Note: the PDK is modified. The flow below ran on IHP SG13G2 with a modified .lib file, in which the cells' delays, pin capacitances and power were randomly rescaled. The results are therefore not those of the original IHP SG13G2. The other PDK files (.lef, .gds, wire RC) are unchanged.

`src/rtl/matmul_pkg.sv`:
```
// Shared types and width helpers for the matmul control sequencer.
package matmul_pkg;

   localparam int MAX_DIM_DEF     = 4;
   localparam int SP_NTARGETS_DEF = 4;

   typedef enum logic [2:0] {
      ST_IDLE    = 3'd0,
      ST_CLEAR   = 3'd1,
      ST_PRELOAD = 3'd2,
      ST_FEED    = 3'd3,
      ST_WB      = 3'd4
   } sched_state_e;

   function automatic int dim_w(input int max_dim);
      return $clog2(max_dim);
   endfunction

   function automatic int tgt_w(input int n_targets);
      return $clog2(n_targets);
   endfunction

   // Feed length never exceeds MAX_DIM + 2*(MAX_DIM-1) = 3*MAX_DIM-2 steps.
   function automatic int step_w(input int max_dim);
      return $clog2(3 * max_dim - 2);
   endfunction

endpackage

```
`src/rtl/matmul_step_cnt.sv`:
```
// Phase step counter: synchronous clear, count enable and a terminal-value flag.
module matmul_step_cnt #(
   parameter int W = 4
) (
   input  logic         clk_i,
   input  logic         rst_ni,
   input  logic         clear_i,
   input  logic         en_i,
   input  logic [W-1:0] last_val_i,
   output logic [W-1:0] cnt_o,
   output logic         last_o
);

   logic [W-1:0] cnt_d;
   logic [W-1:0] cnt_q;

   // Clear has priority so a phase change restarts the count at zero.
   always_comb begin
      cnt_d = cnt_q;
      if (clear_i) begin
         cnt_d = {W{1'b0}};
      end else if (en_i) begin
         cnt_d = cnt_q + W'(1'b1);
      end else begin
         cnt_d = cnt_q;
      end
   end

   always_ff @(posedge clk_i or negedge rst_ni) begin
      if (!rst_ni) begin
         cnt_q <= {W{1'b0}};
      end else begin
         cnt_q <= cnt_d;
      end
   end

   assign cnt_o  = cnt_q;
   assign last_o = (cnt_q == last_val_i);

endmodule

```
`src/rtl/matmul_sched.sv`:
```
// Control sequencer for the matmul core: walks the systolic datapath through
// accumulator clear, optional C preload, skewed operand feed and row write-back.
module matmul_sched
   import matmul_pkg::*;
#(
   parameter  int MAX_DIM     = MAX_DIM_DEF,
   parameter  int SP_NTARGETS = SP_NTARGETS_DEF,
   localparam int DIM_W       = dim_w(MAX_DIM),
   localparam int TGT_W       = tgt_w(SP_NTARGETS),
   localparam int STEP_W      = step_w(MAX_DIM)
) (
   input  logic              clk_i,
   input  logic              rst_ni,
   input  logic              start_i,
   input  logic [DIM_W-1:0]  dim_n_i,
   input  logic [DIM_W-1:0]  dim_k_i,
   input  logic [DIM_W-1:0]  dim_m_i,
   input  logic              acc_mode_i,
   input  logic [TGT_W-1:0]  sp_target_i,
   output logic              pe_clr_o,
   output logic              rd_valid_o,
   output logic              acc_load_o,
   output logic              feed_valid_o,
   output logic [STEP_W-1:0] feed_step_o,
   output logic              wb_valid_o,
   output logic [DIM_W-1:0]  row_o,
   output logic [TGT_W-1:0]  target_o,
   output logic [DIM_W-1:0]  cfg_m_o,
   output logic              busy_o,
   output logic              done_o,
   output logic              start_err_o
);

   localparam logic [STEP_W-1:0] DRAIN = STEP_W'(2 * (MAX_DIM - 1));

   sched_state_e      state_q, state_d;
   logic [DIM_W-1:0]  n_q, n_d, k_q, k_d, m_q, m_d;
   logic [TGT_W-1:0]  tgt_q, tgt_d;
   logic              acc_q, acc_d;
   logic              done_q, done_d;
   logic              start_err_q, start_err_d;
   logic              accept_s;
   logic              cnt_clr_s, cnt_en_s, cnt_last_s;
   logic [STEP_W-1:0] term_s, cnt_s;

   assign accept_s = (state_q == ST_IDLE) && start_i;

   matmul_step_cnt #(.W(STEP_W)) u_step_cnt (
      .clk_i      (clk_i),
      .rst_ni     (rst_ni),
      .clear_i    (cnt_clr_s),
      .en_i       (cnt_en_s),
      .last_val_i (term_s),
      .cnt_o      (cnt_s),
      .last_o     (cnt_last_s)
   );

   // Phase sequencing; the shared counter is reprogrammed with each phase's last index.
   always_comb begin
      state_d   = state_q;
      cnt_clr_s = 1'b0;
      cnt_en_s  = 1'b0;
      term_s    = {STEP_W{1'b0}};
      done_d    = done_q;
      case (state_q)
         ST_IDLE: begin
            cnt_clr_s = 1'b1;
            if (start_i) begin
               state_d = ST_CLEAR;
               done_d  = 1'b0;
            end else begin
               state_d = ST_IDLE;
            end
         end
         ST_CLEAR: begin
            cnt_clr_s = 1'b1;
            if (acc_q) begin
               state_d = ST_PRELOAD;
            end else begin
               state_d = ST_FEED;
            end
         end
         ST_PRELOAD: begin
            // N reads plus one trailing cycle to catch the last read's data.
            term_s = STEP_W'(n_q) + STEP_W'(1'b1);
            if (cnt_last_s) begin
               state_d   = ST_FEED;
               cnt_clr_s = 1'b1;
            end else begin
               cnt_en_s  = 1'b1;
            end
         end
         ST_FEED: begin
            term_s = STEP_W'(k_q) + DRAIN;
            if (cnt_last_s) begin
               state_d   = ST_WB;
               cnt_clr_s = 1'b1;
            end else begin
               cnt_en_s  = 1'b1;
            end
         end
         ST_WB: begin
            term_s = STEP_W'(n_q);
            if (cnt_last_s) begin
               state_d   = ST_IDLE;
               cnt_clr_s = 1'b1;
               done_d    = 1'b1;
            end else begin
               cnt_en_s  = 1'b1;
            end
         end
         default: begin
            state_d   = ST_IDLE;
            cnt_clr_s = 1'b1;
         end
      endcase
   end

   // Descriptor is captured only on an accepted start; a rejected start just flags an error.
   always_comb begin
      start_err_d = start_i && (state_q != ST_IDLE);
      if (accept_s) begin
         n_d   = dim_n_i;
         k_d   = dim_k_i;
         m_d   = dim_m_i;
         acc_d = acc_mode_i;
         tgt_d = sp_target_i;
      end else begin
         n_d   = n_q;
         k_d   = k_q;
         m_d   = m_q;
         acc_d = acc_q;
         tgt_d = tgt_q;
      end
   end

   always_ff @(posedge clk_i or negedge rst_ni) begin
      if (!rst_ni) begin
         state_q     <= ST_IDLE;
         n_q         <= {DIM_W{1'b0}};
         k_q         <= {DIM_W{1'b0}};
         m_q         <= {DIM_W{1'b0}};
         acc_q       <= 1'b0;
         tgt_q       <= {TGT_W{1'b0}};
         done_q      <= 1'b0;
         start_err_q <= 1'b0;
      end else begin
         state_q     <= state_d;
         n_q         <= n_d;
         k_q         <= k_d;
         m_q         <= m_d;
         acc_q       <= acc_d;
         tgt_q       <= tgt_d;
         done_q      <= done_d;
         start_err_q <= start_err_d;
      end
   end

   // Datapath strobes decoded from registered state and counter only.
   always_comb begin
      pe_clr_o     = 1'b0;
      rd_valid_o   = 1'b0;
      acc_load_o   = 1'b0;
      feed_valid_o = 1'b0;
      feed_step_o  = {STEP_W{1'b0}};
      wb_valid_o   = 1'b0;
      row_o        = {DIM_W{1'b0}};
      case (state_q)
         ST_CLEAR: begin
            pe_clr_o = 1'b1;
         end
         ST_PRELOAD: begin
            rd_valid_o = !cnt_last_s;
            acc_load_o = (cnt_s != {STEP_W{1'b0}});
            row_o      = cnt_last_s ? {DIM_W{1'b0}} : cnt_s[DIM_W-1:0];
         end
         ST_FEED: begin
            feed_valid_o = 1'b1;
            feed_step_o  = cnt_s;
         end
         ST_WB: begin
            wb_valid_o = 1'b1;
            row_o      = cnt_s[DIM_W-1:0];
         end
         default: begin
            pe_clr_o = 1'b0;
         end
      endcase
   end

   assign busy_o      = (state_q != ST_IDLE);
   assign done_o      = done_q;
   assign start_err_o = start_err_q;
   assign target_o    = tgt_q;
   assign cfg_m_o     = m_q;

endmodule

```
`config.mk`:
```
export PLATFORM = ihp-sg13g2
export DESIGN_NAME = matmul_sched
export DESIGN_NICKNAME = d
export VERILOG_FILES = /design/src/rtl/matmul_pkg.sv /design/src/rtl/matmul_step_cnt.sv /design/src/rtl/matmul_sched.sv
export SDC_FILE = /design/constraint.sdc
export NUM_CORES = 1
export LEC_CHECK = 0
export BUFFER_PORTS_ARGS = -buffer_cell sg13g2_buf_4
export CAP_MARGIN = 10
export CORE_AREA = 25 25 104 107
export DETAILED_ROUTE_END_ITERATION = 16
export DIE_AREA = 0 0 129 132
export LIB_FILES = /design/modified/sg13g2_stdcell_typ_1p20V_25C.lib
export PLACE_DENSITY = 0.48
export SLEW_MARGIN = 15
export SYNTH_ARGS = -nofsm -noshare
export SYNTH_HDL_FRONTEND = slang
export SYNTH_SLANG_ARGS = --single-unit
```
`constraint.sdc`:
```
create_clock -name clk_i -period 3.1 [get_ports clk_i]
set_input_delay 0.31 -clock clk_i [delete_from_list [all_inputs] [get_ports clk_i]]
set_output_delay 0.31 -clock clk_i [all_outputs]
set_load 0.02 [all_outputs]
```
`ihp-sg13g2_excerpts/config.mk`:
```
# Some lines of ihp-sg13g2/config.mk
# A value set with ?= is a default, which the design's own settings replace.
export DONT_USE_CELLS += \
sg13g2_lgcp_1 \
sg13g2_sighold \
sg13g2_slgcp_1 \
sg13g2_dfrbp_2
export MIN_ROUTING_LAYER    ?= Metal2
export MAX_ROUTING_LAYER    ?= Metal5
```
`ihp-sg13g2_excerpts/tech.lef`:
```
# Some lines of ihp-sg13g2/lef/sg13g2_tech.lef
LAYER Metal1
  TYPE ROUTING ;
  DIRECTION HORIZONTAL ;
  PITCH 0.42 ;
  WIDTH 0.16 ;
END Metal1
LAYER Metal2
  TYPE ROUTING ;
  DIRECTION VERTICAL ;
  PITCH 0.48 ;
  WIDTH 0.20 ;
END Metal2
LAYER Metal3
  TYPE ROUTING ;
  DIRECTION HORIZONTAL ;
  PITCH 0.42 ;
  WIDTH 0.20 ;
END Metal3
LAYER Metal4
  TYPE ROUTING ;
  DIRECTION VERTICAL ;
  PITCH 0.48 ;
  WIDTH 0.20 ;
END Metal4
LAYER Metal5
  TYPE ROUTING ;
  DIRECTION HORIZONTAL ;
  PITCH 0.42 ;
  WIDTH 0.20 ;
END Metal5
# Some lines of ihp-sg13g2/lef/sg13g2_stdcell.lef
SITE CoreSite
  CLASS CORE ;
  SIZE 0.48 BY 3.78 ;
END CoreSite
```
`ihp-sg13g2_excerpts/setRC.tcl`:
```
# Some lines of ihp-sg13g2/setRC.tcl
# kohm/um and pF/um, for estimates until the routed wires are extracted.
set_layer_rc -layer Metal2 -resistance 2.53519E-03 -capacitance 1.69121E-04
set_layer_rc -layer Metal3 -resistance 1.54329E-03 -capacitance 1.82832E-04
set_layer_rc -layer Metal4 -resistance 6.31424E-04 -capacitance 1.66454E-04
set_layer_rc -layer Metal5 -resistance 6.84051E-04 -capacitance 8.57431E-05
set_wire_rc -signal -resistance 2.07259E-03 -capacitance 1.73072E-04
set_wire_rc -clock -resistance 2.48603E-03 -capacitance 1.44812E-04
```
`ihp-sg13g2_excerpts/modified/cells.lib`:
```
/* Modified .lib (not the original IHP SG13G2 values) */
/* Excerpt of the modified library that the flow read. It holds, for a selection of cell families,
   the type with the most total area after synthesis of run 1. It also covers part of the worst
   setup path after layout of run 1. Some of that path's arcs have their delay table, with only the
   index points near the path's slews and loads. Where several tables fit an arc's edges, the
   slowest sets its delay; tables that set no delay on this path are left out. Further tables are
   examples, with their first few index points only. Everything else is left out. */
/* /design/modified/sg13g2_stdcell_typ_1p20V_25C.lib (modified) */
library (sg13g2_stdcell_typ_1p20V_25C) {
  delay_model : table_lookup;
  capacitive_load_unit (1,pf);
  leakage_power_unit : "1pW";
  time_unit : "1ns";
  voltage_unit : "1V";
  input_threshold_pct_fall : 50;
  input_threshold_pct_rise : 50;
  nom_voltage : 1.2;
  output_threshold_pct_fall : 50;
  output_threshold_pct_rise : 50;
  slew_lower_threshold_pct_fall : 20;
  slew_lower_threshold_pct_rise : 20;
  slew_upper_threshold_pct_fall : 80;
  slew_upper_threshold_pct_rise : 80;
  power_lut_template (POWER_7x7ds1) {
    variable_1 : input_transition_time;
    variable_2 : total_output_net_capacitance;
  }
  lu_table_template (TIMING_DELAY_7x7ds1) {
    variable_1 : input_net_transition;
    variable_2 : total_output_net_capacitance;
  }
  power_lut_template (passive_POWER_7x1ds1) {
    variable_1 : input_transition_time;
  }
  cell (sg13g2_a21oi_1) {
    area : 9.072;
    cell_leakage_power : 194.611;
    pin (Y) {
      direction : "output";
      function : "!((A1*A2)+B1)";
      timing () {
        related_pin : "A2";
        timing_sense : negative_unate;
        timing_type : combinational;
        cell_fall (TIMING_DELAY_7x7ds1) {
          index_1 ("0.0186, 0.0966, 0.174");
          index_2 ("0.001, 0.0234");
          values ( \
            "0.0625288, 0.197687", \
            "0.103711, 0.251084", \
            "0.130782, 0.29733" \
          );
        }
      }
    }
    pin (A1) {
      direction : "input";
      capacitance : 0.00247141;
      rise_capacitance : 0.00244845;
      fall_capacitance : 0.00249437;
    }
    pin (A2) {
      direction : "input";
      capacitance : 0.00250058;
      rise_capacitance : 0.00253857;
      fall_capacitance : 0.00246259;
    }
    pin (B1) {
      direction : "input";
      capacitance : 0.0023602;
      rise_capacitance : 0.00241802;
      fall_capacitance : 0.00230239;
    }
  }
  cell (sg13g2_a221oi_1) {
    area : 14.5152;
    pin (Y) {
      direction : "output";
      function : "!((A1*A2)+(B1*B2)+C1)";
      timing () {
        related_pin : "B2";
        timing_sense : negative_unate;
        timing_type : combinational;
        when : "(A1 * !A2 * B1 * !C1)";
        cell_rise (TIMING_DELAY_7x7ds1) {
          index_1 ("0.0186, 0.0966, 0.174");
          index_2 ("0.001, 0.0234");
          values ( \
            "0.15349, 0.438867", \
            "0.194862, 0.482754", \
            "0.225209, 0.521008" \
          );
        }
      }
    }
    pin (A1) {
      direction : "input";
      capacitance : 0.00243257;
      rise_capacitance : 0.00241182;
      fall_capacitance : 0.00245332;
    }
    pin (A2) {
      direction : "input";
      capacitance : 0.00246203;
      rise_capacitance : 0.00250162;
      fall_capacitance : 0.00242244;
    }
    pin (B1) {
      direction : "input";
      capacitance : 0.00239811;
      rise_capacitance : 0.00239129;
      fall_capacitance : 0.00240494;
    }
    pin (B2) {
      direction : "input";
      capacitance : 0.00247688;
      rise_capacitance : 0.0025299;
      fall_capacitance : 0.00242387;
    }
    pin (C1) {
      direction : "input";
      capacitance : 0.00234184;
      rise_capacitance : 0.00240536;
      fall_capacitance : 0.00227831;
    }
  }
  cell (sg13g2_and2_1) {
    area : 9.072;
    cell_leakage_power : 269.716;
    pin (X) {
      direction : "output";
      function : "(A*B)";
      timing () {
        related_pin : "B";
        timing_sense : positive_unate;
        timing_type : combinational;
        cell_rise (TIMING_DELAY_7x7ds1) {
          index_1 ("0.174, 0.3294");
          index_2 ("0.001, 0.0234, 0.039");
          values ( \
            "0.121631, 0.191753, 0.235019", \
            "0.151731, 0.224352, 0.267541" \
          );
        }
      }
      internal_power () {
        related_pin : "B";
        rise_power (POWER_7x7ds1) {
          index_1 ("0.0186, 0.0966");
          index_2 ("0.001, 0.0234, 0.039");
          values ( \
            "0.00651595, 0.00685155, 0.00685351", \
            "0.00631038, 0.0066108, 0.00669113" \
          );
        }
      }
    }
    pin (A) {
      direction : "input";
      capacitance : 0.00195777;
      rise_capacitance : 0.00195916;
      fall_capacitance : 0.00195637;
    }
    pin (B) {
      direction : "input";
      capacitance : 0.00195281;
      rise_capacitance : 0.00199391;
      fall_capacitance : 0.00191171;
    }
  }
  cell (sg13g2_buf_4) {
    area : 14.5152;
    pin (X) {
      direction : "output";
      function : "A";
      timing () {
        related_pin : "A";
        timing_sense : positive_unate;
        timing_type : combinational;
        cell_fall (TIMING_DELAY_7x7ds1) {
          index_1 ("0.0186, 0.0966");
          index_2 ("0.001, 0.0936, 0.156");
          values ( \
            "0.0636935, 0.129179, 0.1653", \
            "0.101842, 0.168356, 0.204637" \
          );
        }
      }
    }
    pin (A) {
      direction : "input";
      capacitance : 0.00325789;
      rise_capacitance : 0.0033961;
      fall_capacitance : 0.0031197;
    }
  }
  cell (sg13g2_buf_8) {
    area : 23.5872;
    cell_leakage_power : 1129.08;
    pin (X) {
      direction : "output";
      function : "A";
    }
    pin (A) {
      direction : "input";
      capacitance : 0.00753789;
      rise_capacitance : 0.00766379;
      fall_capacitance : 0.00741199;
    }
  }
  cell (sg13g2_dfrbpq_1) {
    area : 48.9888;
    cell_leakage_power : 1357.97;
    pin (Q) {
      direction : "output";
      function : "IQ";
      timing () {
        related_pin : "CLK";
        timing_sense : non_unate;
        timing_type : rising_edge;
        cell_rise (TIMING_DELAY_7x7ds1) {
          index_1 ("0.0186, 0.0966, 0.174");
          index_2 ("0.001, 0.0234, 0.039");
          values ( \
            "0.153186, 0.217125, 0.259575", \
            "0.190005, 0.254508, 0.297071", \
            "0.215161, 0.279545, 0.322098" \
          );
        }
      }
    }
    pin (CLK) {
      direction : "input";
      capacitance : 0.00243732;
      rise_capacitance : 0.00261303;
      fall_capacitance : 0.00223232;
      internal_power () {
        rise_power (passive_POWER_7x1ds1) {
          index_1 ("0.0186, 0.0966, 0.174");
          values ( \
            "0.00916884, 0.00884821, 0.00887013" \
          );
        }
      }
    }
    pin (D) {
      direction : "input";
      capacitance : 0.00124927;
      rise_capacitance : 0.00124039;
      fall_capacitance : 0.00125815;
    }
    pin (RESET_B) {
      direction : "input";
      capacitance : 0.00447626;
      rise_capacitance : 0.004485;
      fall_capacitance : 0.00446897;
    }
    ff (IQ,IQN) {
      clear : "RESET_B'";
      clocked_on : "CLK";
      next_state : "D";
    }
  }
  cell (sg13g2_inv_1) {
    area : 5.4432;
    cell_leakage_power : 121.596;
    pin (Y) {
      direction : "output";
      function : "!(A)";
      timing () {
        related_pin : "A";
        timing_sense : negative_unate;
        timing_type : combinational;
        cell_rise (TIMING_DELAY_7x7ds1) {
          index_1 ("0.0186, 0.0966, 0.174");
          index_2 ("0.001, 0.0234");
          values ( \
            "0.0361939, 0.149419", \
            "0.0701068, 0.224187", \
            "0.0870484, 0.283413" \
          );
        }
      }
    }
    pin (A) {
      direction : "input";
      capacitance : 0.00286745;
      rise_capacitance : 0.0029192;
      fall_capacitance : 0.00281571;
    }
  }
  cell (sg13g2_mux2_1) {
    area : 18.144;
    cell_leakage_power : 339.948;
    pin (X) {
      direction : "output";
      function : "(!S*A0)+(S*A1)";
      timing () {
        related_pin : "A0";
        timing_sense : positive_unate;
        timing_type : combinational;
        cell_rise (TIMING_DELAY_7x7ds1) {
          index_1 ("0.0186, 0.0966");
          index_2 ("0.001, 0.0234");
          values ( \
            "0.104202, 0.197346", \
            "0.151042, 0.244625" \
          );
        }
      }
      internal_power () {
        related_pin : "S";
        rise_power (POWER_7x7ds1) {
          index_1 ("0.0186, 0.0966");
          index_2 ("0.001, 0.0234");
          values ( \
            "0.00934907, 0.00974109", \
            "0.00925499, 0.00962713" \
          );
        }
      }
    }
    pin (A0) {
      direction : "input";
      capacitance : 0.00286397;
      rise_capacitance : 0.0029077;
      fall_capacitance : 0.00282022;
    }
    pin (A1) {
      direction : "input";
      capacitance : 0.00297115;
      rise_capacitance : 0.00301471;
      fall_capacitance : 0.00292759;
    }
    pin (S) {
      direction : "input";
      capacitance : 0.00520182;
      rise_capacitance : 0.00524949;
      fall_capacitance : 0.00515415;
    }
  }
  cell (sg13g2_nand2_1) {
    area : 7.2576;
    cell_leakage_power : 146.242;
    pin (Y) {
      direction : "output";
      function : "!(A*B)";
      timing () {
        related_pin : "A";
        timing_sense : negative_unate;
        timing_type : combinational;
        cell_rise (TIMING_DELAY_7x7ds1) {
          index_1 ("0.0186, 0.0966");
          index_2 ("0.001, 0.0234");
          values ( \
            "0.0397565, 0.152006", \
            "0.0764848, 0.226648" \
          );
        }
      }
    }
    pin (A) {
      direction : "input";
      capacitance : 0.00300137;
      rise_capacitance : 0.00304475;
      fall_capacitance : 0.00295799;
    }
    pin (B) {
      direction : "input";
      capacitance : 0.00309724;
      rise_capacitance : 0.00321987;
      fall_capacitance : 0.00297461;
    }
  }
  cell (sg13g2_nor3_1) {
    area : 9.072;
    cell_leakage_power : 116.953;
    pin (Y) {
      direction : "output";
      function : "!(A+B+C)";
      timing () {
        related_pin : "A";
        timing_sense : negative_unate;
        timing_type : combinational;
        cell_rise (TIMING_DELAY_7x7ds1) {
          index_1 ("0.0186, 0.0966");
          index_2 ("0.001, 0.0234");
          values ( \
            "0.12513, 0.449231", \
            "0.166814, 0.493864" \
          );
        }
      }
    }
    pin (A) {
      direction : "input";
      capacitance : 0.00270988;
      rise_capacitance : 0.00267312;
      fall_capacitance : 0.00274664;
    }
    pin (B) {
      direction : "input";
      capacitance : 0.00272003;
      rise_capacitance : 0.00271139;
      fall_capacitance : 0.00272869;
    }
    pin (C) {
      direction : "input";
      capacitance : 0.00260888;
      rise_capacitance : 0.00267856;
      fall_capacitance : 0.00253921;
    }
  }
  cell (sg13g2_o21ai_1) {
    area : 9.072;
    cell_leakage_power : 241.882;
    pin (Y) {
      direction : "output";
      function : "!((A1+A2)*B1)";
      timing () {
        related_pin : "A1";
        timing_sense : negative_unate;
        timing_type : combinational;
        cell_fall (TIMING_DELAY_7x7ds1) {
          index_1 ("0.0186, 0.0966");
          index_2 ("0.001, 0.0234");
          values ( \
            "0.0690506, 0.210662", \
            "0.109086, 0.263067" \
          );
        }
      }
    }
    pin (A1) {
      direction : "input";
      capacitance : 0.00316926;
      rise_capacitance : 0.00325633;
      fall_capacitance : 0.00308218;
    }
    pin (A2) {
      direction : "input";
      capacitance : 0.00314016;
      rise_capacitance : 0.00331589;
      fall_capacitance : 0.00296444;
    }
    pin (B1) {
      direction : "input";
      capacitance : 0.00301705;
      rise_capacitance : 0.00310164;
      fall_capacitance : 0.00293246;
    }
  }
  cell (sg13g2_or2_1) {
    area : 9.072;
    cell_leakage_power : 288.386;
    pin (X) {
      direction : "output";
      function : "(A+B)";
      timing () {
        related_pin : "A";
        timing_sense : positive_unate;
        timing_type : combinational;
        cell_rise (TIMING_DELAY_7x7ds1) {
          index_1 ("0.0966, 0.174, 0.3294");
          index_2 ("0.001, 0.0234");
          values ( \
            "0.116913, 0.200035", \
            "0.146871, 0.23108", \
            "0.190235, 0.276814" \
          );
        }
      }
    }
    pin (A) {
      direction : "input";
      capacitance : 0.0025675;
      rise_capacitance : 0.00255767;
      fall_capacitance : 0.00257732;
    }
    pin (B) {
      direction : "input";
      capacitance : 0.002389;
      rise_capacitance : 0.00244292;
      fall_capacitance : 0.00233508;
    }
  }
  cell (sg13g2_xor2_1) {
    area : 14.5152;
    cell_leakage_power : 266.136;
    pin (X) {
      direction : "output";
      function : "(A^B)";
      timing () {
        related_pin : "A";
        timing_sense : non_unate;
        timing_type : combinational;
        cell_rise (TIMING_DELAY_7x7ds1) {
          index_1 ("0.0186, 0.0966");
          index_2 ("0.001, 0.0234, 0.039");
          values ( \
            "0.060488, 0.196387, 0.289464", \
            "0.0899598, 0.23048, 0.32386" \
          );
        }
      }
    }
    pin (A) {
      direction : "input";
      capacitance : 0.00482603;
      rise_capacitance : 0.00488347;
      fall_capacitance : 0.00476858;
    }
    pin (B) {
      direction : "input";
      capacitance : 0.00431391;
      rise_capacitance : 0.00438209;
      fall_capacitance : 0.00424574;
    }
  }
}
```
Results with the modified .lib:
* Use of the excerpt's cells after synthesis of run 1
** Cells by type
- dfrbpq_1 :: number 18, area 881.8 um^2
- mux2_1 :: number 10, area 181.4 um^2
- and2_1 :: number 10, area 90.7 um^2
- nand2_1 :: number 8, area 58.1 um^2
- xor2_1 :: number 4, area 58.1 um^2
- nor3_1 :: number 6, area 54.4 um^2
- buf_8 :: number 2, area 47.2 um^2
- o21ai_1 :: number 5, area 45.4 um^2
- a21oi_1 :: number 4, area 36.3 um^2
- or2_1 :: number 3, area 27.2 um^2
- a221oi_1 :: number 1, area 14.5 um^2
- inv_1 :: number 2, area 10.9 um^2
- types not in the excerpt (14) :: number 30, area 299.3 um^2
- total :: number 103, area 1805.3 um^2

* Slew, load and delay along the final worst setup path of run 1
Extracted parasitics: loads include the wires, and delays are computed at the effective capacitance, not at the whole load.
** Start of the path
- Kind :: reg-to-output
- Launch clock arrival :: 0.1821 ns
** Arc by arc
- dfrbpq_1 :: timing arc CLK -> Q, edges rise -> rise, input wire delay 0.0000 ns, input transition 0.0369 ns, load capacitance 0.0335 pF, cell delay 0.2532 ns
- buf_1 :: timing arc A -> X, edges rise -> rise, input wire delay 0.0005 ns, input transition 0.1385 ns, load capacitance 0.0240 pF, cell delay 0.1657 ns
- or2_1 :: timing arc A -> X, edges rise -> rise, input wire delay 0.0002 ns, input transition 0.1066 ns, load capacitance 0.0032 pF, cell delay 0.1290 ns
- a21oi_1 :: timing arc A2 -> Y, edges rise -> fall, input wire delay 0.0000 ns, input transition 0.0332 ns, load capacitance 0.0096 pF, cell delay 0.1230 ns
- or3_1 :: timing arc B -> X, edges fall -> fall, input wire delay 0.0001 ns, input transition 0.1115 ns, load capacitance 0.0028 pF, cell delay 0.2078 ns
- a221oi_1 :: timing arc B2 -> Y, edges fall -> rise, input wire delay 0.0000 ns, input transition 0.0423 ns, load capacitance 0.0102 pF, cell delay 0.2831 ns
- and2_1 :: timing arc B -> X, edges rise -> rise, input wire delay 0.0000 ns, input transition 0.2803 ns, load capacitance 0.0166 pF, cell delay 0.1920 ns
- o21ai_1 :: timing arc A1 -> Y, edges rise -> fall, input wire delay 0.0001 ns, input transition 0.0805 ns, load capacitance 0.0052 pF, cell delay 0.1294 ns
- buf_4 :: timing arc A -> X, edges fall -> fall, input wire delay 0.0001 ns, input transition 0.0813 ns, load capacitance 0.0231 pF, cell delay 0.1100 ns
** End of the path
- Data arrival time :: 1.7768 ns
- Required time :: 2.7900 ns
- Path slack :: 1.0132 ns

Results with the modified .lib:
==> results of run 1 <==
-- cells by family after synthesis --
kind of cell,Yosys count,share of synthesized area
simple gates,47,0.2372
mux,10,0.1005
flops,18,0.4885
compound gates,13,0.07335
buf+inv,9,0.05226
xor+xnor,6,0.04824
-- critical path, cell delays in order, from the launching register on --
cell	delay (ns)
dfrbpq_1	0.25
buf_1	0.17
or2_1	0.13
a21oi_1	0.12
or3_1	0.21
a221oi_1	0.28
and2_1	0.19
o21ai_1	0.13
buf_4	0.11
-- registers in the layout (all words and copies together) (netlist names) --
name              flops
u_step_cnt.cnt_o      4
start_err_o           1
target_o              2
cfg_m_o               2
k_q                   2
state_q               3
n_q                   2
acc_q                 1
done_o                1
-- cells in the mapped netlist (all sizes together) --
cell type	count
a21oi	4
inv	2
nor4	1
nand3b	2
and3	1
xnor2	2
mux2	10
a21o	2
or3	1
or2	3
nor2b	4
nand2b	3
dfrbpq	18
buf	7
a221oi	1
xor2	4
nand3	3
nor3	6
and2	10
nand2	8
o21ai	5
nor2	5
a22oi	1
-- layer usage --
metal / vias up / share of wire
Metal1: 430 / -
Metal2: 344 / 0.47
Metal4: 0 / 0.018
Metal5: - / 0
Metal3: 8 / 0.51
-- final timing paths --
kind / startpoint / to / slack (ns) / depth (start not counted)
max: state_q[0] / row_o[1] / 1.01 / 8
min reg2reg: cfg_m_o[0] / cfg_m_o[0] / 0.35 / 1
max reg2reg: state_q[0] / state_q[2] / 1.22 / 8
max in group asynchronous: rst_ni / cfg_m_o[0] / 2.52 / 2
min: rst_ni / state_q[1] / 0.31 / 1
min in group clk_i: start_i / start_err_o / 0.32 / 2
-- stage by stage --
stage	setup slack (ns)	area, um^2
2_1_floorplan	1.311	1805
3_3_place_gp	1.257	2194
3_5_place_dp	1.247	2194
4_1_cts	1.026	2284
5_1_grt	0.7663	2284
6_report	1.013	2284
-- area by class of cell --
| type | instances | area (um^2) |
|---|---|---|
| inverters | 2 | 10.89 |
| repair buffers | 36 | 471.7 |
| flip-flops and latches | 18 | 881.8 |
| multi-input cells | 76 | 829.2 |
| fillers | 398 | 3926 |
| clock buffers | 7 | 90.72 |
-- power by group through the flow --
stage | clock [mW] | combinational (mW) | sequential (mW)
after floorplan | 0 | 0.364 | 0.445
after global placement | 0 | 0.527 | 0.454
after detailed placement | 0 | 0.528 | 0.456
after CTS | 0.124 | 0.530 | 0.454
after global routing | 0.132 | 0.582 | 0.467
final | 0.120 | 0.518 | 0.451
==> flow_summary.toml, run 1 <==
[routing]
wirelength_metal2_um = 1752
dr_total_vias = 782
via_per_inst = 5.626
detail-route-antenna-nets = 0
metal4_length_um = 66
metal3_length_um = 1902
drt-initial-drc-count = 16
firstDrtPassIters = 4
wl_per_cell_um = 26.77
finalWirelength_um = 3721
drcViolationCount = 0

[global_route]
grt_pass1_wl_um = 5781
metal4_usage = 0
gr-usage-metal2 = 0.06938
grt.total_usage = 0.03220
grt.metal3_usage = 0.06002
grt_pass1_vias = 866
grt_max_degree = 9
grt.busiest_layer = "Metal2"
grt-ovfl-total = 0
antenna_found_initial = 0

[logic_synthesis]
synth_nets = 115
yosysSeqAreaShare = 0.4885
synth_cell_types = 26
synth.avg_cell_area_um2 = 17.53
yosys.area.top_type = "dfrbpq_1"
synth.area.top_cells = "dfrbpq_1, mux2_1, and2_1, nand2_1, xor2_1"
synth_top_area_share = 0.4885
syn_area_um2 = 1805
synth-warning-count = 1
synthCells = 103
ys_ff_latch = 18

[critical_path]
arrival_ns = 1.78
startpoint_type = "flip-flop"
critPathKind = "reg -> out"
critPathMaxFanout = 8
crit_required_ns = 2.79
end_kind = "primary output"

[pwr]
p_sw_mw = 0.3697
p_seq_frac = 0.414
power.share.clock = 0.110
power.leakage_nw = 444.1
p_total_mw = 1.089
power.internal_mw = 0.7190
p_sw_frac = 0.3395
power.density_nw_per_um2 = 476.8
ir_drop_mv = 2.462
combPwrFrac = 0.476

[placed_design]
dpl.hpwl_um = 3084
numPortBuffers = 29
gp_congestion = 0.4825
dp.cells = 132

[clock_tree]
cts_buffer_depth = 2
numClockSinks = 18
postCtsSetupRepairBufs = 0
clk_root_buffer_cell = "buf_4"
cts_inserted_buffers = 5
clk_latency_ns = 0.18
clk_pin_slew_ns = 0.04
ctsResizeCount = 0
htree_num_levels = 2
cts_tree = "done"
cts_hold_buf = 0

[sta]
tightest_slew_ns = 0.3145
drv_fanout = 0
finalHoldViolCount = 0
finClkSkew_ns = 0.003800
layout_min_cycle_time_ns = 2.087
tns_ns = 0
setup_viol = 0
rsz0062_at_grt = "no"
slew_viol_final = 0
finalCritPeriodShare = 0.6732
holdWs_ns = 0.3069
slew_headroom = 0.8746
max_freq_mhz = 479.2

[hold_path]
hp-class = "in -> async"

[floorplan]
num_rows = 21
die_w_um = 129
io_pins = 30
nWellTaps = 0
start_util = 0.2907
dieArea_um2 = 17030
die_h_um = 132
core_region_area_um2 = 6211

[layout]
antenna_cells = 0
final_common_cell = "buf_4"
nNetsFinal = 151
synthToLayoutAreaGrowth_pct = 26.53
final_cell_mix = "buf_4, dfrbpq_1, and2_1, mux2_1, nand2_1"
stdcell_count = 139
final_util = 0.3678
drive_above_1_share = 0.2734

[status]
status = "finished, final reports clean"

[job]
drv_cap = 0
Power figures use the tool's default switching activity.
==> inputs of run 2 (changes only) <==
clock period = 2.1 ns   (was 3.1 ns; I/O delays follow)
Results with the modified .lib:
==> run 2 against run 1 <==
Against the previous run:
- global-route usage about the same
- die area did not move
- largest cell class unchanged
- final cell count increased by 2.2%
- critical path type unchanged
- first-iteration DRC count down 13%
==> flow_summary.toml, run 2 (same netlist as run 1, synthesis figures left out) <==
[routing]
finalWirelength_um = 3719
drt-initial-drc-count = 14
dr_total_vias = 815
detail-route-antenna-nets = 0
wl_per_cell_um = 26.19
via_per_inst = 5.739
drcViolationCount = 0
firstDrtPassIters = 4

[floorplan]
die_h_um = 132
nWellTaps = 0
dieArea_um2 = 17030
start_util = 0.2907
num_rows = 21
core_region_area_um2 = 6211
die_w_um = 129
io_pins = 30

[pwr]
ir_drop_mv = 2.262
power.leakage_nw = 444.0
power.density_nw_per_um2 = 698.9

[sta]
finalCritPeriodShare = 0.9273
finalHoldViolCount = 0
setup_viol = 0
tightest_slew_ns = 0.3375
finClkSkew_ns = 0.003278
tns_ns = 0
max_freq_mhz = 513.5
rsz0062_at_grt = "no"
drv_fanout = 0
layout_min_cycle_time_ns = 1.947
slew_viol_final = 0
slew_headroom = 0.8654

[layout]
stdcell_count = 142
final_common_cell = "buf_4"
fill_cells = 394
nNetsFinal = 154
antenna_cells = 0
drive_above_1_share = 0.2676
synthToLayoutAreaGrowth_pct = 27.74
final_cell_mix = "buf_4, dfrbpq_1, and2_1, mux2_1, buf_1"
largest_register_ff_count = 4
design_area_um2 = 2306

[critical_path]
max_stage_delay_ns = 0.34
crit_required_ns = 1.89
critPathMaxFanout = 7
crit_buf_inv = 1
critPathKind = "reg -> out"
arrival_ns = 1.74
end_kind = "primary output"
path_common_cell = "and2_1"
path_cells = "nor2b_2 -> and2_1 -> nand3_1 -> a221oi_1 -> and2_1 -> o21ai_1 -> buf_4"
crit_path_top_delay_cell = "a221oi_1"
rr_worst_depth = 7
cp.depth = 7
crit_family = "simple AND/OR/NAND/NOR gates"
startpoint_type = "flip-flop"

[clock_tree]
clk_pin_slew_ns = 0.04
clk_latency_ns = 0.18
cts_inserted_buffers = 5
htree_num_levels = 2
cts_tree = "done"
cts_buffer_depth = 2
clk_root_buffer_cell = "buf_4"
numClockSinks = 18
cts_hold_buf = 0

[placed_design]
dp.cells = 134
placed_area_um2 = 2208
numPortBuffers = 29
gp_congestion = 0.4832
dpl.hpwl_um = 2992

[hold_path]
hp-class = "in -> async"

[status]
status = "finished, final reports clean"

[global_route]
antenna_found_initial = 0
grt_pass1_wl_um = 5889
grt.total_usage = 0.03256
grt_max_degree = 9
grt_pass1_vias = 923
grt-ovfl-total = 0

[job]
drv_cap = 0
## run 2: per-layer routing
layer	share of wire	vias to the layer above	global-route usage	wire length, um
Metal5	0	-	0	0
Metal4	0.016	0	0	60
Metal3	0.50	14	0.05895	1861
Metal2	0.48	360	0.07233	1798
Metal1	-	441	-	-
## run 2: where the power goes
part / switching [mW] / internal (mW)
sequential: 0.0903 / 0.570
clock: 0.0706 / 0.106
combinational: 0.382 / 0.393
total: 0.543 / 1.07
## run 2: area by class of cell
cell class,count,area (um^2),share of cell area
flip-flops and latches,18,881.8,0.3824
multi-input cells,76,829.2,0.3596
repair buffers,39,493.5,0.2140
clock buffers,7,90.72,0.03934
inverters,2,10.89,0.004721
## run 2: path summary, 6_finish.rpt
kind                             start     endpoint  slack [ns]
max                         state_q[1]     row_o[0]        0.15
min                             rst_ni   state_q[1]        0.21
max reg2reg                 state_q[1]   state_q[2]        0.25
min reg2reg                target_o[1]  target_o[1]        0.35
max in group asynchronous       rst_ni   cfg_m_o[0]        1.62
min in group clk_i             start_i  start_err_o        0.23
## run 2: metrics by stage
step	setup WS, ns	utilization	power, mW	hold WS [ns]
6_report	0.1528	0.3713	1.612	0.2070
5_1_grt	0.003312	0.3713	1.750	0.1908
4_1_cts	0.1506	0.3701	1.635	0.1995
3_5_place_dp	0.2835	0.3555	1.447	0.3462
3_3_place_gp	0.3006	0.3555	1.446	0.3433
2_1_floorplan	0.4107	-	1.194	0.3051
## run 2: what timing repair did
item / 4_1_cts / 5_1_grt
setup endpoints to repair: 0 / 1
setup buffers: 0 / 1
gates resized for setup: 0 / 0
==> inputs of run 3 (changes only) <==
ABC_AREA = 1   (was not set)
CORE_AREA = 25 25 121 95   (was 25 25 104 107)
DIE_AREA = 0 0 146 120   (was 0 0 129 132)
Results with the modified .lib:
==> run 3 against run 2 <==
Against the previous run:
- setup slack gained 0.061 ns
- clock-buffer cell count stayed put
- combinational power fell by 21%
- sequential share of layout area decreased by 0.090 points
- cell area increased by 0.24%
- clock skew barely moved
- worst hold slack gained 0.0069 ns
- critical path depth increased by 2
- synthesized cell count is 6.8% higher
- area after synthesis grew 3.2%
- register-to-register slack improved by 0.29 ns
- non-clock buffer count fell by 6
==> flow_summary.toml, run 3 <==
[status]
status = "finished, final reports clean"

[layout]
synthToLayoutAreaGrowth_pct = 24.05
final_common_cell = "buf_4"
drive_above_1_share = 0.3862
nNetsFinal = 157
design_area_um2 = 2312
multi_input_area_um2 = 783.8
fill_cells = 444
largest_register_ff_count = 4
seq_area_um2 = 881.8
antenna_cells = 0
final_cell_mix = "buf_4, dfrbpq_1, nor2_1"

[logic_synthesis]
synthCells = 110
netlist_top_cells_count = "dfrbpq_1, nor2_1, inv_1"
yosysMostFrequentCell = "dfrbpq_1"
synth_cell_types = 26
synth_top_area_share = 0.4732
synth.area.top_cells = "dfrbpq_1, mux2_1, nor2_1, and3_1, nand2_2"
syn_area_um2 = 1863
synth-warning-count = 1
synth_nets = 122
ys_ff_latch = 18
yosys.area.top_type = "dfrbpq_1"
yosysSeqAreaShare = 0.4732
synth.avg_cell_area_um2 = 16.94
synth_ff_type = "dfrbpq_1"

[floorplan]
num_rows = 18
core_region_area_um2 = 6499
io_pins = 30
dieArea_um2 = 17520
die_w_um = 146
die_h_um = 120
nWellTaps = 0
start_util = 0.2867

[global_route]
grt_pass1_vias = 902
antenna_found_initial = 0
grt-ovfl-total = 0
grt.total_usage = 0.03157
grt_max_degree = 9
grt_pass1_wl_um = 5788

[routing]
drcViolationCount = 0
firstDrtPassIters = 3
via_per_inst = 5.207
detail-route-antenna-nets = 0
wl_per_cell_um = 25.28
drt-initial-drc-count = 34
finalWirelength_um = 3666
dr_total_vias = 755

[clock_tree]
cts_buffer_depth = 2
clk_pin_slew_ns = 0.04
clk_latency_ns = 0.19
cts_tree = "done"
clk_root_buffer_cell = "buf_4"
numClockSinks = 18
postCtsSetupRepairBufs = 0
htree_num_levels = 2
cts_inserted_buffers = 5

[sta]
finalCritPeriodShare = 0.8983
slew_viol_final = 0
tightest_slew_ns = 0.4697
slew_headroom = 0.8127
rsz0062_at_grt = "no"
setup_viol = 0
finClkSkew_ns = 0.003645
drv_fanout = 0
finalHoldViolCount = 0
tns_ns = 0
layout_min_cycle_time_ns = 1.886
max_freq_mhz = 530.1
holdWs_ns = 0.2139

[placed_design]
placed_area_um2 = 2221
dpl.hpwl_um = 3027
gp_congestion = 0.5123
numPortBuffers = 29

[pwr]
ir_drop_mv = 3.364
p_total_mw = 1.417
power.density_nw_per_um2 = 613.0
power.leakage_nw = 464.4

[job]
drv_cap = 0

[critical_path]
end_kind = "primary output"
critPathMaxFanout = 7
path_cells = "and3_1 -> nand2_2 -> and3_1 -> xnor2_1 -> and3_1 -> nor2_2 -> nor2_1 -> nor2_1 -> buf_4"
startpoint_type = "flip-flop"
crit_path_top_delay_cell = "dfrbpq_1"
arrival_ns = 1.68
critPathKind = "reg -> out"
path_common_cell = "and3_1"
max_stage_delay_ns = 0.25
crit_required_ns = 1.89

[hold_path]
hp-class = "in -> async"
[run 3: cell count changes in the layout (fill, tap and decap cells not counted), sizes merged, moves of 3 or more]
cell / change
nand2: +3
xnor2: +3
nand3: -3
and2: -5
inv: +13
nor3: -5
nor2: +16
xor2: -3
and3: +6
buf: -6
[run 3: cell type report]
class,count,share of cell area
Multi-Input combinational cell,72,0.3391
Timing Repair Buffer,33,0.1954
Sequential cell,18,0.3815
Inverter,15,0.04474
Clock buffer,7,0.03925
[run 3: worst max-delay path: cells and delay by family, from the launching register on]
| kind | cells | cell delay (ns) |
|---|---|---|
| buf+inv | 1 | 0.14 |
| simple gates | 7 | 1.00 |
| xor+xnor | 1 | 0.09 |
| flops | 1 | 0.25 |
[run 3: layer usage]
layer | global-route usage | routed length [um] | vias to the layer above
Metal2 | 0.07366 | 1847 | 328
Metal4 | 0 | 13 | 0
Metal3 | 0.05493 | 1805 | 4
Metal1 | - | - | 423
Metal5 | 0 | 0 | -
[run 3: through the flow]
step                std cells  setup WS, ns    util
finish                    145        0.2135  0.3557
global route              145       0.03876  0.3557
CTS                       145        0.1202  0.3557
detailed placement        138        0.3575  0.3417
global placement          138        0.4369  0.3417
floorplan                 110        0.4328       -
[run 3: where the power goes]
group / internal [mW] / switching [mW] / total (mW)
Combinational: 0.295 / 0.316 / 0.611
Sequential: 0.554 / 0.0737 / 0.628
Clock: 0.106 / 0.0714 / 0.178
[run 3: cell families after synthesis]
kind of cell,Yosys count,synth area share
and+or+nand+nor,51,0.2619
buffers and inverters,20,0.1061
DFF,18,0.4732
muxes,8,0.07790
AOI/OAI and AO/OA,7,0.03408
xor gates and xnor gates,6,0.04674
[run 3: final timing paths]
path,start,slack (ns),endpoint,cells after the start
setup / recovery,state_q[0],0.21,row_o[0],9
hold / removal,rst_ni,0.21,target_o[1],1
setup reg to reg,state_q[0],0.54,u_step_cnt.cnt_o[2],8
hold reg to reg,u_step_cnt.cnt_o[0],0.30,u_step_cnt.cnt_o[0],1
max in group asynchronous,rst_ni,1.37,n_q[0],3
min in group clk_i,start_i,0.22,start_err_o,3
[run 3: repair_timing]
action	in CTS	in global routing
resized for setup	0	1
hold buffers	0	0
setup endpoints to repair	0	2
